### config.mk
export PLATFORM = ihp-sg13g2
export DESIGN_NAME = bitbang_frame_ctrl
export DESIGN_NICKNAME = d
export VERILOG_FILES = /design/src/rtl/bitbang_pkg.sv /design/src/rtl/bitbang_timeout.sv /design/src/rtl/bitbang_frame_ctrl.sv
export SDC_FILE = /design/constraint.sdc
export NUM_CORES = 1
export LEC_CHECK = 0
export BUFFER_PORTS_ARGS = -buffer_cell sg13g2_buf_2
export CAP_MARGIN = 20
export CORE_MARGIN = 20
export CORE_UTILIZATION = 30
export CTS_BUF_LIST = sg13g2_buf_16
export DETAILED_ROUTE_END_ITERATION = 12
export PLACE_DENSITY = 0.48
export SYNTH_ARGS = -nofsm -noshare
export SYNTH_HDL_FRONTEND = slang
export SYNTH_SLANG_ARGS = --single-unit
### constraint.sdc
create_clock -name clk -period 11.2 [get_ports clk]
set_input_delay 0.56 -clock clk [delete_from_list [all_inputs] [get_ports clk]]
set_output_delay 0.56 -clock clk [all_outputs]
set_load 0.02 [all_outputs]
### src/rtl/bitbang_pkg.sv
// -----------------------------------------------------------------------------
// bitbang_pkg
// Shared definitions for the bit-banged frame controller:
//   - state_t            : frame controller states (HUNT, PAYLOAD, CHECK, HOLD)
//   - DEF_PAYLOAD_BYTES  : default payload bytes per frame
//   - DEF_SYNC_BYTE      : default frame start marker
//   - DEF_TIMEOUT_CYCLES : default allowed clk cycles between received bytes
//   - sat_inc8()         : 8-bit saturating increment used by the error counter
// -----------------------------------------------------------------------------
package bitbang_pkg;

  typedef enum logic [1:0] {
    ST_HUNT    = 2'd0,
    ST_PAYLOAD = 2'd1,
    ST_CHECK   = 2'd2,
    ST_HOLD    = 2'd3
  } state_t;

  localparam int         DEF_PAYLOAD_BYTES  = 44;
  localparam logic [7:0] DEF_SYNC_BYTE      = 8'hA5;
  localparam int         DEF_TIMEOUT_CYCLES = 1000000;

  // Saturates at 255 so a long run of bad frames never wraps back to zero.
  function automatic logic [7:0] sat_inc8(input logic [7:0] value);
    return (value == 8'hFF) ? value : value + 8'd1;
  endfunction

endpackage

### src/rtl/bitbang_timeout.sv
// -----------------------------------------------------------------------------
// bitbang_timeout
// Clearable free-running counter with a terminal-count pulse. The counter
// advances every clock unless cleared; when it sits at TERMINAL-1 and is not
// being cleared on the same cycle, tc is asserted (combinationally) and the
// counter returns to zero on the next edge.
//
// Ports:
//   clk   in  1  rising-edge clock
//   rst   in  1  asynchronous active-high reset, counter to 0
//   clear in  1  synchronous clear, wins over the terminal count
//   tc    out 1  terminal count reached this cycle (one-cycle pulse)
// -----------------------------------------------------------------------------
module bitbang_timeout
  import bitbang_pkg::*;
#(
  parameter int TERMINAL = DEF_TIMEOUT_CYCLES,
  parameter int WIDTH    = $clog2(TERMINAL)
) (
  input  logic clk,
  input  logic rst,
  input  logic clear,
  output logic tc
);

  logic [WIDTH-1:0] count;

  // A clear on the terminal cycle suppresses the pulse: a byte that arrives
  // exactly on the deadline still counts as arriving in time.
  assign tc = !clear && (count == WIDTH'(TERMINAL - 1));

  always_ff @(posedge clk or posedge rst) begin
    if (rst) begin
      count <= '0;
    end else if (clear || tc) begin
      count <= '0;
    end else begin
      count <= count + WIDTH'(1);
    end
  end

endmodule

### src/rtl/bitbang_frame_ctrl.sv
// -----------------------------------------------------------------------------
// bitbang_frame_ctrl
// Frames a byte stream from a bit-banged receiver. A frame is SYNC_BYTE,
// PAYLOAD_BYTES payload bytes, then one checksum byte equal to the XOR of the
// payload. A good frame is held on work_data until the consumer acknowledges
// it. Bad checksums, bytes arriving while a frame is held (overrun), and
// stalls mid-frame are counted in frame_err_cnt. A stall (no byte for
// TIMEOUT_CYCLES while the receiver is mid-frame or mid-byte) also pulses
// rx_resync to restart the receiver's bit counter.
//
// Ports:
//   clk           in  1                 rising-edge clock
//   rst           in  1                 asynchronous active-high reset
//   rx_ready      in  1                 one-cycle strobe, rx_data valid
//   rx_data       in  8                 received byte
//   rx_idle       in  1                 receiver bit counter at zero
//   rx_resync     out 1                 one-cycle resync pulse to receiver
//   work_valid    out 1                 assembled payload available
//   work_ack      in  1                 consumer accepts payload
//   work_data     out 8*PAYLOAD_BYTES   payload, first byte in [7:0]
//   frame_err_cnt out 8                 saturating frame error count
//
// Handshake: work_valid rises the cycle after a good checksum byte and stays
// high, with work_data frozen, until a cycle where work_ack is sampled high;
// work_valid is low from the following cycle. work_ack while work_valid is
// low has no effect. The receive side has no back-pressure: rx_ready is a
// strobe that is always consumed.
// -----------------------------------------------------------------------------
module bitbang_frame_ctrl
  import bitbang_pkg::*;
#(
  parameter int         PAYLOAD_BYTES  = DEF_PAYLOAD_BYTES,
  parameter logic [7:0] SYNC_BYTE      = DEF_SYNC_BYTE,
  parameter int         TIMEOUT_CYCLES = DEF_TIMEOUT_CYCLES
) (
  input  logic                       clk,
  input  logic                       rst,
  input  logic                       rx_ready,
  input  logic [7:0]                 rx_data,
  input  logic                       rx_idle,
  output logic                       rx_resync,
  output logic                       work_valid,
  input  logic                       work_ack,
  output logic [8*PAYLOAD_BYTES-1:0] work_data,
  output logic [7:0]                 frame_err_cnt
);

  localparam int IDX_W = $clog2(PAYLOAD_BYTES);
  localparam int TO_W  = $clog2(TIMEOUT_CYCLES);

  state_t           state;
  logic [IDX_W-1:0] byte_idx;
  logic [7:0]       checksum;

  logic             sync_hit;
  logic             to_clear;
  logic             to_fire;
  logic             err_inc;

  assign sync_hit = rx_ready && (rx_data == SYNC_BYTE);

  // The watchdog only runs while something is actually in flight: a frame
  // being assembled, or a receiver that has started a byte (rx_idle low) while
  // hunting. Holding a finished frame never times out.
  assign to_clear = rx_ready
                 || (state == ST_HOLD)
                 || ((state == ST_HUNT) && rx_idle);

  bitbang_timeout #(
    .TERMINAL (TIMEOUT_CYCLES),
    .WIDTH    (TO_W)
  ) u_timeout (
    .clk   (clk),
    .rst   (rst),
    .clear (to_clear),
    .tc    (to_fire)
  );

  // Error sources are mutually exclusive by construction (the timeout can
  // only fire on a cycle without rx_ready), so at most one increment a cycle.
  always_comb begin
    err_inc = 1'b0;
    if (to_fire) begin
      // A stall while hunting is a stuck receiver, not a lost frame.
      err_inc = (state == ST_PAYLOAD) || (state == ST_CHECK);
    end else if (rx_ready) begin
      unique case (state)
        ST_CHECK: err_inc = (rx_data != checksum);
        ST_HOLD:  err_inc = !work_ack;
        default:  err_inc = 1'b0;
      endcase
    end
  end

  always_ff @(posedge clk or posedge rst) begin
    if (rst) begin
      state         <= ST_HUNT;
      byte_idx      <= '0;
      checksum      <= 8'h00;
      rx_resync     <= 1'b0;
      work_valid    <= 1'b0;
      work_data     <= '0;
      frame_err_cnt <= 8'h00;
    end else begin
      rx_resync <= 1'b0;

      if (err_inc) begin
        frame_err_cnt <= sat_inc8(frame_err_cnt);
      end

      if (to_fire) begin
        // Abandon whatever was in progress and restart the receiver.
        state      <= ST_HUNT;
        rx_resync  <= 1'b1;
        work_valid <= 1'b0;
      end else begin
        unique case (state)
          ST_HUNT: begin
            if (sync_hit) begin
              state    <= ST_PAYLOAD;
              byte_idx <= '0;
              checksum <= 8'h00;
            end
          end

          ST_PAYLOAD: begin
            if (rx_ready) begin
              for (int b = 0; b < PAYLOAD_BYTES; b++) begin
                if (byte_idx == IDX_W'(b)) begin
                  work_data[b*8 +: 8] <= rx_data;
                end
              end
              checksum <= checksum ^ rx_data;
              byte_idx <= byte_idx + IDX_W'(1);
              if (byte_idx == IDX_W'(PAYLOAD_BYTES - 1)) begin
                state <= ST_CHECK;
              end
            end
          end

          ST_CHECK: begin
            if (rx_ready) begin
              if (rx_data == checksum) begin
                state      <= ST_HOLD;
                work_valid <= 1'b1;
              end else begin
                state <= ST_HUNT;
              end
            end
          end

          ST_HOLD: begin
            // Without an ack any incoming byte is an overrun and is dropped
            // (counted above). With an ack the byte is seen as a hunt byte,
            // so back-to-back frames do not lose their sync marker.
            if (work_ack) begin
              work_valid <= 1'b0;
              if (sync_hit) begin
                state    <= ST_PAYLOAD;
                byte_idx <= '0;
                checksum <= 8'h00;
              end else begin
                state <= ST_HUNT;
              end
            end
          end

          default: state <= ST_HUNT;
        endcase
      end
    end
  end

endmodule
Word-level counts from Yosys, hierarchy flattened
Index checks and enable logic that the tools add are counted.
W data, S select, Z words.
Operators by class
  multiply operators: 0
  shift-type cells: 0
  add/sub/neg operators: 3
  equal/unequal tests: 59
  reductions and logical operators: 61
  muxes and demuxes: 27
  bitwise operators: 3
  $lt $le $gt $ge: 0
  div/mod/pow operators: 0
Operators by type and width (number)
  $reduce_and A4 Y1: 46
  $eq A6 B5 Y1 const B: 16
  $eq A6 B6 Y1 const B: 12
  $eq A6 B4 Y1 const B: 8
  $eq A6 B3 Y1 const B: 4
  $mux W8: 3
  $pmux W8 S3: 1
  $add A20 B1 Y20 const B: 1
  $eq A20 B20 Y1 const B: 1
  $mux W20: 1
  $mux W6: 3
  $pmux W6 S3: 1
  $eq A8 B8 Y1 const B: 2
  $mux W2: 7
  $eq A6 B2 Y1 const B: 2
  $ne A3 B2 Y1 const B: 4
  $add A8 B1 Y8 const B: 1
  $eq A8 B8 Y1: 1
  $mux W1: 8
  $ne A8 B8 Y1: 1
  $pmux W2 S4: 1
  $xor A8 B8 Y8: 1
  $add A6 B1 Y6 const B: 1
  $eq A6 B1 Y1 const B: 1
  14 further kinds: 26
Word-level totals
  bits in read-only memories: 0
  RAM bits: 0
  bits in latches: 0
  output and inout port bits: 362
  word-level logic and storage cells: 204
  memories kept: 0
  register bits: 398

Longest topological paths before layout
Gate-level depths: netlist of the first run.
  depth in word-level cells: 7
  gate-level depth with buffers: 9

Hierarchy
A second synthesis of the first run with hierarchy kept.
Unflattened totals
  cells, all modules: 1184
  area, all modules: 30258.7 um2
Modules (own cells, without submodules)
  bitbang_frame_ctrl: cells an instance 1074, instances 1, area an instance 28279.2 um2
  bitbang_timeout: cells an instance 110, instances 1, area an instance 1979.5 um2

Worst setup path before layout of the first run
OpenSTA, ideal clock, no wires.
  path type: input port to flip-flop
  start point: in rx_data[0]
  end point: reg frame_err_cnt[3]
  setup slack: 9603 ps
  data arrival time: 1479 ps
  stages on the path: 7
  cell sequence: buf_4 -> xor2_1 -> nor4_2 -> a21oi_1 -> nor4_2 -> nor3_1 -> mux2_1
Between the ends
  word-level cells in the longest chain between the ends: 5
RTL lines
  start, declared: line bitbang_frame_ctrl.sv:39  | input logic [7:0] rx_data,
  $ne A8 B8 Y1: line bitbang_frame_ctrl.sv:88  | ST_CHECK: err_inc = (rx_data != checksum);
  $pmux W1 S2: line bitbang_frame_ctrl.sv:87  | unique case (state)
  $mux W1: line bitbang_frame_ctrl.sv:86  | end else if (rx_ready) begin
  $mux W1: line bitbang_frame_ctrl.sv:83  | if (to_fire) begin
  $reduce_and A2 Y1 (no line)
  end signal, assigned: line bitbang_frame_ctrl.sv:108  | frame_err_cnt <= sat_inc8(frame_err_cnt);
  end, declared: line bitbang_frame_ctrl.sv:45  | output logic [7:0] frame_err_cnt
Every way passes these cells.
A chain may end at the register's enable or synchronous reset.

==> impl_metrics.toml, run 1 <==
[status]
status = "completed"

[yosys]
synth_comb_area_leader = "multiplexers"
ys_ff_latch = 398
avgSynthCellArea_um2 = 25.6
synthMuxAreaShare_pct = 21.1
synth_xor_area_share_pct = 1.43
yosys.area.top_type = "dfrbpq_1"
synth_simple_gate_area_share_pct = 5.88
postSynthCellCount = 1152
syn_nets = 1165
synth_seq_area_share_pct = 66.1
synth_area_leaders = "dfrbpq_1, mux2_1, o21ai_1"
yosys_warnings = 1
syn_area_mm2 = 0.0295
yosysTopAreaCellShare_pct = 66.1
yosysUniqueCellTypes = 32
synth_compound_area_share_pct = 1.94

[clocking]
cts_sinks = 398
cts_resized = 0
clkTransAtPathRegs_ns = 0.03
cts_tree = "built"
postCtsHoldBufs = 0
h-tree-depth = 3
cts_inserted_buffers = 59
worstSkewPairLatency_ns = 0.29
clk_path_buf_depth = 3
cts_setup_buffers = 0
cts-root-buf = "buf_16"

[drt]
wl_per_cell_um = 44.7
drt-total-wl_mm = 73.1
drtPass1Iterations = 4
routed-via-count = 9926
drc = 0
ant_nets = 0
vias_per_cell = 6.07
drtIter0Drc = 295

[global_routing]
grt_pass1_wl_mm = 103
grt_use_metal3_pct = 14.9
grt.total_usage_pct = 7.47
grt_max_degree = 9
metal4_usage_pct = 0
busiest_layer = "Metal3"
antenna_found_initial = 0
grt_pass1_vias = 11400
use_metal2_pct = 14.8
grt-ovfl-total = 0

[placement]
dpl_cell_area_mm2 = 0.0330
place_hpwl_mm = 57.3
routabilityCongestion = 0.615
placed_cells = 1568
port_buffers = 374

[worst_setup_path]
cp_cell_sequence = "buf_2, inv_1, buf_1, buf_1, buf_1, buf_1, buf_1, buf_1, buf_1"
end_kind = "asynchronous set/reset pin"
cp.required_ns = 11.32
crit_arrival_ns = 2.44
timing.rr.start = "state[0]"
crit_slowest_cell = "buf_1"
r2r_slack_ns = 9.06
r2r-end = "work_data[225]"
crit_path_max_fanout = 8
worst_r2r_path_depth = 5
path_class = "in -> async"
cp_common_cell = "buf_1"
cp-start-kind = "input pin"
max_stage_delay_ns = 0.26

[floorplan]
io-pin-count = 375
dieArea_mm2 = 0.125
rows = 82
coreArea_mm2 = 0.0972
start_util_pct = 30.4
fp.dieW_um = 354
fp.dieH_um = 354
taps = 0

[power_and_ir_drop]
p_int_w = 0.00288
p_seq_share_pct = 58.4
swShare_pct = 16.1
p_sw_w = 0.000554
power.total_w = 0.00343
p_comb_share_pct = 4.3
cellLeakagePower_nw = 4100
power_density_mw_per_mm2 = 95.5
peakVddDrop_mv = 1.30
clockPowerShare_pct = 37.2

[hold_path]
min_path_cells = 2
hold_path_class = "reg -> reg"
min_delay_worst_endpoint = "work_data[88]"
min_from = "work_data[88]"

[layout]
final_area_mm2 = 0.0359
finalNonFillerCells = 1634
drive_gt1_share_pct = 27.5
postLayoutCoreUtil_pct = 37.0
area_delta_synth_final_pct = 21.8
fin_nets = 1642
num_antenna_cells = 0

[timing]
rsz0062_at_grt = "no"
slew_headroom_pct = 55.0
drv_fanout = 0
period_share_pct = 20.7
finalSetupViolations = 0
fmax_mhz = 431
finalSetupTns_ns = 0
fin_skew_ns = 0.00857
period_needed_ns = 2.32
slew_viol_final = 0
hold_violations = 0
tightestPinTransition_ns = 1.13

[job]
maxCapViolations = 0
per-stage QoR:
stage | hold WS [ns] | setup slack (ns)
6_report | 0.287 | 8.88
5_1_grt | 0.304 | 8.72
4_1_cts | 0.287 | 8.89
3_5_place_dp | 0.277 | 8.53
3_3_place_gp | 0.274 | 8.62
2_1_floorplan | 0.281 | 3.74
layer usage:
layer   wire length, um  vias to the layer above  share of wire, %
Metal1                -                     5235                 -
Metal2            32200                     4662                44
Metal3            40700                       29                56
Metal4              200                        0              0.27
Metal5                0                        -                 0
flip-flops by register name, indices dropped and copies added (netlist names):
register / cells
work_data: 352
state: 2
frame_err_cnt: 8
rx_resync: 1
work_valid: 1
byte_idx: 6
checksum: 8
u_timeout.count: 20
power groups by stage:
stage          logic (W)  clock network (W)  registers, W
2_1_floorplan  0.0000748                  0       0.00207
3_3_place_gp    0.000151                  0       0.00202
3_5_place_dp    0.000152                  0       0.00202
4_1_cts         0.000152            0.00129       0.00201
5_1_grt         0.000165            0.00134       0.00201
6_report        0.000149            0.00128       0.00201
layout make-up:
cell class | count | area (um^2)
repair buffers | 525 | 4490
multi-input cells | 636 | 8950
fillers | 5821 | 61200
clock buffers | 65 | 2950
flip-flops and latches | 398 | 19500
clock inverters | 1 | 7.26
inverters | 9 | 49.0
critical path: cells and delay by family:
| family | cells | cell delay (ns) |
|---|---|---|
| buffers and inverters | 9 | 1.89 |
cell families after synthesis:
| group | count (synthesis) |
|---|---|
| flip-flops | 398 |
| multiplexers | 343 |
| AND/OR/NAND/NOR | 203 |
| buffers and inverters | 118 |
| AO/OA/AOI/OAI | 61 |
| XOR/XNOR | 29 |
layout by cell type (no fill, tap or decap), types with 3 or more instances in the layout:
| cell type | count |
|---|---|
| nor4_1 | 6 |
| nand2_1 | 60 |
| and4_1 | 3 |
| inv_1 | 9 |
| nor2b_1 | 13 |
| xnor2_1 | 7 |
| buf_2 | 374 |
| a21o_1 | 3 |
| nand3_1 | 19 |
| nand2b_1 | 5 |
| dfrbpq_1 | 398 |
| nor2_1 | 61 |
| o21ai_1 | 50 |
| and2_1 | 5 |
| a21oi_1 | 6 |
| buf_1 | 151 |
| nand3b_1 | 4 |
| nor2_2 | 3 |
| buf_16 | 65 |
| nor3_1 | 7 |
| nand4_1 | 8 |
| xor2_1 | 22 |
| mux2_1 | 343 |
cell usage after synthesis, drive strengths merged:
master and count:
dfrbpq 398, mux2 343, buf 109, nor2 64, nand2 60, o21ai 50
xor2 22, nand3 19, nor2b 14, inv 9, nor3 9, nand4 8
nor4 8, a21oi 7, xnor2 7, and2 5, nand2b 5, nand3b 4
a21o 3, and4 3, or2 2, a22oi 1, and3 1, or3 1
worst max-delay path by stage:
| stage | slack (ns) | cells past startpoint | startpoint | endpoint |
|---|---|---|---|---|
| 3_5_place_dp | 8.53 | 9 | rst | work_data[152] |
| 3_3_place_gp | 8.62 | 9 | rst | work_data[160] |
| 5_1_grt | 8.72 | 9 | rst | work_data[152] |
| 6_report | 8.88 | 9 | rst | work_data[152] |
| 2_1_floorplan | 3.74 | 1 | rst | byte_idx[0] |
| 4_1_cts | 8.89 | 9 | rst | work_data[152] |
Note: power is estimated with default switching activity, not from simulation.
==> inputs of run 2 (changes only) <==
PLACE_DENSITY = 0.5   (was 0.48)
clock period = 1.9 ns   (was 11.2 ns; I/O delays follow)
==> run 2 against run 1 <==
  * Clock power rose to 5.9 times the previous value
  * Die area did not move
  * Clock skew rose by 0.0029 ns
  * Sequential cell count did not move
  * Critical path type is now reg -> reg
==> impl_metrics.toml, run 2 (same netlist as run 1, synthesis figures left out) <==
[timing]
drv_fanout = 0
finalSetupTns_ns = 0
hold_violations = 0
period_share_pct = 92.9
finalSetupViolations = 0
rsz0062_at_grt = "no"
tightestPinTransition_ns = 0.458
fmax_mhz = 566
fin_skew_ns = 0.0115
slew_headroom_pct = 81.7
period_needed_ns = 1.77
slew_viol_final = 0

[clocking]
cts_tree = "built"
postCtsHoldBufs = 0
clkTransAtPathRegs_ns = 0.03
cts-root-buf = "buf_16"
worstSkewPairLatency_ns = 0.29
cts_inserted_buffers = 59
cts_sinks = 398
clk_path_buf_depth = 3
h-tree-depth = 3

[worst_setup_path]
max_stage_delay_ns = 0.31
crit_path_max_fanout = 8
crit_arrival_ns = 1.93
cp_cell_sequence = "nor2b_2, and2_1, nand3b_1, buf_1, nor2_1, buf_1, mux2_1"
end_kind = "flop"
worst_r2r_path_depth = 7
cp_common_cell = "buf_1"
path_buf_inv = 2
timing.rr.start = "state[0]"
path_delay_family = "simple AND/OR/NAND/NOR gates"
cp.required_ns = 2.07
crit_slowest_cell = "nand3b_1"
cp-start-kind = "flop"
r2r-end = "work_data[195]"
path_class = "reg -> reg"
r2r_slack_ns = 0.13

[placement]
routabilityCongestion = 0.625
dpl_cell_area_mm2 = 0.0334
place_hpwl_mm = 58.0
port_buffers = 374

[global_routing]
grt-ovfl-total = 0
grt_pass1_wl_mm = 105
grt_max_degree = 9
grt.total_usage_pct = 7.60
grt_pass1_vias = 11700
antenna_found_initial = 0

[layout]
drive_gt1_share_pct = 28.2
top_regs = "work_data x352, u_timeout.count x20"
largest_register_ffs = 352
layout_common_cells = "dfrbpq_1, buf_2, mux2_1"
area_delta_synth_final_pct = 23.1
num_antenna_cells = 0
layout_commonest_cell = "dfrbpq_1"
fin_nets = 1684
final_area_mm2 = 0.0363
largest-register = "work_data"

[hold_path]
min_delay_worst_endpoint = "checksum[2]"
hold_path_class = "in -> reg"
min_path_cells = 3
min_from = "rx_data[2]"

[drt]
drc = 0
drtIter0Drc = 305
vias_per_cell = 6.03
drtPass1Iterations = 4
routed-via-count = 10100
drt-total-wl_mm = 74.3
ant_nets = 0
wl_per_cell_um = 44.4

[power_and_ir_drop]
peakVddDrop_mv = 11.7
cellLeakagePower_nw = 4070
power_density_mw_per_mm2 = 558

[floorplan]
fp.dieW_um = 354
coreArea_mm2 = 0.0972
rows = 82
taps = 0
io-pin-count = 375
fp.dieH_um = 354
dieArea_mm2 = 0.125
start_util_pct = 30.4

[status]
status = "completed"

[job]
maxCapViolations = 0
run 2: cell count changes in the layout (fill, tap and decap cells not counted), sizes merged:
cell,delta
buf,+42
run 2: final cells by class:
cell class	instances	area, um^2
multi-input combinational	636	8960
clock inverter	1	7.26
timing repair buffer	567	4850
fill	5812	60800
clock buffer	65	2950
inverter	9	61.7
sequential	398	19500
run 2: routing by layer:
layer	global-route usage [%]	up-vias	wire length, um
Metal5	0	-	0
Metal4	0	0	94
Metal3	15.2	25	41200
Metal2	15.1	4766	33100
Metal1	-	5315	-
run 2: per-stage QoR:
step	hold slack, ns	instances	util [%]	setup WS [ns]	power [W]
floorplan	0.266	1152	-	0.592	0.0124
global placement	0.275	1610	34.3	0.170	0.0128
detailed placement	0.277	1610	34.3	0.147	0.0128
CTS	0.0250	1676	37.4	0.118	0.0204
global route	0.0310	1676	37.4	0.0403	0.0208
finish	0.0603	1676	37.4	0.135	0.0203
run 2: worst max-delay path by stage:
| stage | startpoint | end | slack (ns) | cells past startpoint |
|---|---|---|---|---|
| global placement | byte_idx[0] | work_data[174] | 0.17 | 6 |
| global route | state[0] | work_data[296] | 0.04 | 8 |
| detailed placement | byte_idx[1] | work_data[5] | 0.15 | 5 |
| finish | state[0] | work_data[195] | 0.13 | 7 |
| CTS | byte_idx[1] | work_data[4] | 0.12 | 5 |
| floorplan | u_timeout.count[0] | frame_err_cnt[3] | 0.59 | 7 |
run 2: timing repair:
action / in CTS / in global routing
setup buffers: 0 / 0
gates resized for setup: 0 / 2
endpoints found under the setup margin: 0 / 11
run 2: power by group:
part | switching, W | internal, W
clock network | 0.00256 | 0.00497
logic | 0.000602 | 0.000300
registers | 0.000143 | 0.0117
total | 0.00331 | 0.0170
run 2: worst min-delay path: stages:
cell and delay, ns:
buf_2 0.11, nand2_1 0.05, o21ai_1 0.05
==> inputs of run 3 (changes only) <==
CORE_UTILIZATION = 25   (was 30)
PLACE_DENSITY = 0.43   (was 0.5)
==> run 3 against run 2 <==
  * Core utilization shrank 6.2 points
  * Worst setup slack better by 0.047 ns
  * Count of clock-buffer cells in the layout unchanged
  * Die area increased by 18%
  * Sequential cell count unchanged
  * Fmax up 2.7%
  * Critical endpoint is now work_data[91]
==> impl_metrics.toml, run 3 (same netlist as run 1, synthesis figures left out) <==
[status]
status = "completed"

[worst_setup_path]
max_stage_delay_ns = 0.41
crit_path_max_fanout = 7
crit_slowest_cell = "nand3_1"
cp-start-kind = "flop"
path_buf_inv = 1
cp.required_ns = 2.07
crit_arrival_ns = 1.89
cp_cell_sequence = "nor2b_2, nand3b_1, nor2_1, nand3_1, buf_4, mux2_1"
end_kind = "flop"
path_delay_family = "simple AND/OR/NAND/NOR gates"
path_class = "reg -> reg"

[drt]
drtPass1Iterations = 4
wl_per_cell_um = 46.7
routed-via-count = 10300
drt-total-wl_mm = 78.9
drtIter0Drc = 336
drc = 0
vias_per_cell = 6.06
ant_nets = 0

[placement]
place_hpwl_mm = 61.8
port_buffers = 374
routabilityCongestion = 0.573

[clocking]
clk_path_buf_depth = 3
cts_setup_buffers = 0
h-tree-depth = 3
clkTransAtPathRegs_ns = 0.02
cts_tree = "built"
cts-root-buf = "buf_16"
worstSkewPairLatency_ns = 0.30
cts_inserted_buffers = 59
cts_sinks = 398

[floorplan]
rows = 90
start_util_pct = 25.3
io-pin-count = 375
taps = 0
dieArea_mm2 = 0.147
fp.dieW_um = 384
fp.dieH_um = 384
coreArea_mm2 = 0.117

[power_and_ir_drop]
p_seq_share_pct = 58.3
p_sw_w = 0.00332
power_density_mw_per_mm2 = 557
cellLeakagePower_nw = 5270
p_int_w = 0.0170
p_comb_share_pct = 4.5
swShare_pct = 16.3
peakVddDrop_mv = 5.49
clockPowerShare_pct = 37.2

[global_routing]
grt_pass1_wl_mm = 110
grt_pass1_vias = 11600
grt-ovfl-total = 0
antenna_found_initial = 0
grt.total_usage_pct = 6.84
grt_max_degree = 9

[timing]
period_share_pct = 90.4
finalSetupViolations = 0
hold_violations = 0
rsz0062_at_grt = "no"
fmax_mhz = 582
period_needed_ns = 1.72
tightestPinTransition_ns = 0.420
slew_headroom_pct = 83.2
slew_viol_final = 0
fin_skew_ns = 0.0148
drv_fanout = 0
finalSetupTns_ns = 0

[layout]
register_area_mm2 = 0.0195
num_antenna_cells = 0
largest-register = "work_data"
layout_common_cells = "buf_2, dfrbpq_1, mux2_1"
drive_gt1_share_pct = 28.3
layout_commonest_cell = "buf_2"
postLayoutCoreUtil_pct = 31.2
multi_input_area_mm2 = 0.00895
fillers = 7435
top_regs = "work_data x352, u_timeout.count x20"
largest_register_ffs = 352
fin_nets = 1699
area_delta_synth_final_pct = 23.6

[hold_path]
hold_path_class = "in -> reg"

[job]
maxCapViolations = 0
run 3: changes by cell type in the layout (fill, tap and decap cells not counted), sizes merged:
cell | previous run | this run
dlygate4sd3 | 0 | 1
buf | 632 | 646
run 3: layout make-up:
| type | instances | area share (%) |
|---|---|---|
| multi-input combinational | 636 | 24.6 |
| clock buffer | 65 | 8.09 |
| sequential | 398 | 53.5 |
| inverter | 9 | 0.169 |
| clock inverter | 1 | 0.0199 |
| timing repair buffer | 582 | 13.7 |
run 3: what timing repair did:
item,CTS,global route
hold buffers,0,1
hold endpoints to repair,0,1
resized for setup,0,1
setup endpoints to repair,0,4
run 3: worst min-delay path, stage by stage:
cell and delay [ns]:
buf_2 0.11, nand2_1 0.05, o21ai_1 0.06
run 3: final timing paths:
check                                    from              to  slack (ns)  depth (start not counted)
worst max-delay path                 state[0]   work_data[91]        0.18                          6
worst min-delay path               rx_data[7]     checksum[7]        0.06                          3
worst max register to register       state[0]   work_data[91]        0.18                          6
worst min register to register  work_data[96]   work_data[96]        0.28                          2
max in group asynchronous                 rst  work_data[336]        0.74                          6
min in group asynchronous                 rst  work_data[107]        0.43                          3
run 3: layer usage:
layer / global-route usage (%) / wire length (um)
Metal4: 0 / 350
Metal3: 11.8 / 37300
Metal2: 16.0 / 41300
Metal5: 0 / 0
run 3: power groups by stage:
stage               registers, W  clock network [W]  logic, W
floorplan                 0.0120                  0  0.000441
global placement          0.0119                  0  0.000935
detailed placement        0.0119                  0  0.000941
CTS                       0.0118            0.00767  0.000937
global route              0.0119            0.00796   0.00102
finish                    0.0118            0.00755  0.000914
run 3: per-stage QoR:
| step | cell area (um^2) | power (W) | std cells | hold slack (ns) | setup WS (ns) |
|---|---|---|---|---|---|
| 6_report | 36500 | 0.0203 | 1691 | 0.0615 | 0.181 |
| 3_3_place_gp | 33500 | 0.0129 | 1624 | 0.277 | 0.184 |
| 3_5_place_dp | 33500 | 0.0129 | 1624 | 0.280 | 0.154 |
| 5_1_grt | 36500 | 0.0208 | 1691 | 0.0152 | 0.0460 |
| 4_1_cts | 36400 | 0.0204 | 1690 | 0.00577 | 0.142 |
| 2_1_floorplan | 29500 | 0.0124 | 1152 | 0.266 | 0.592 |
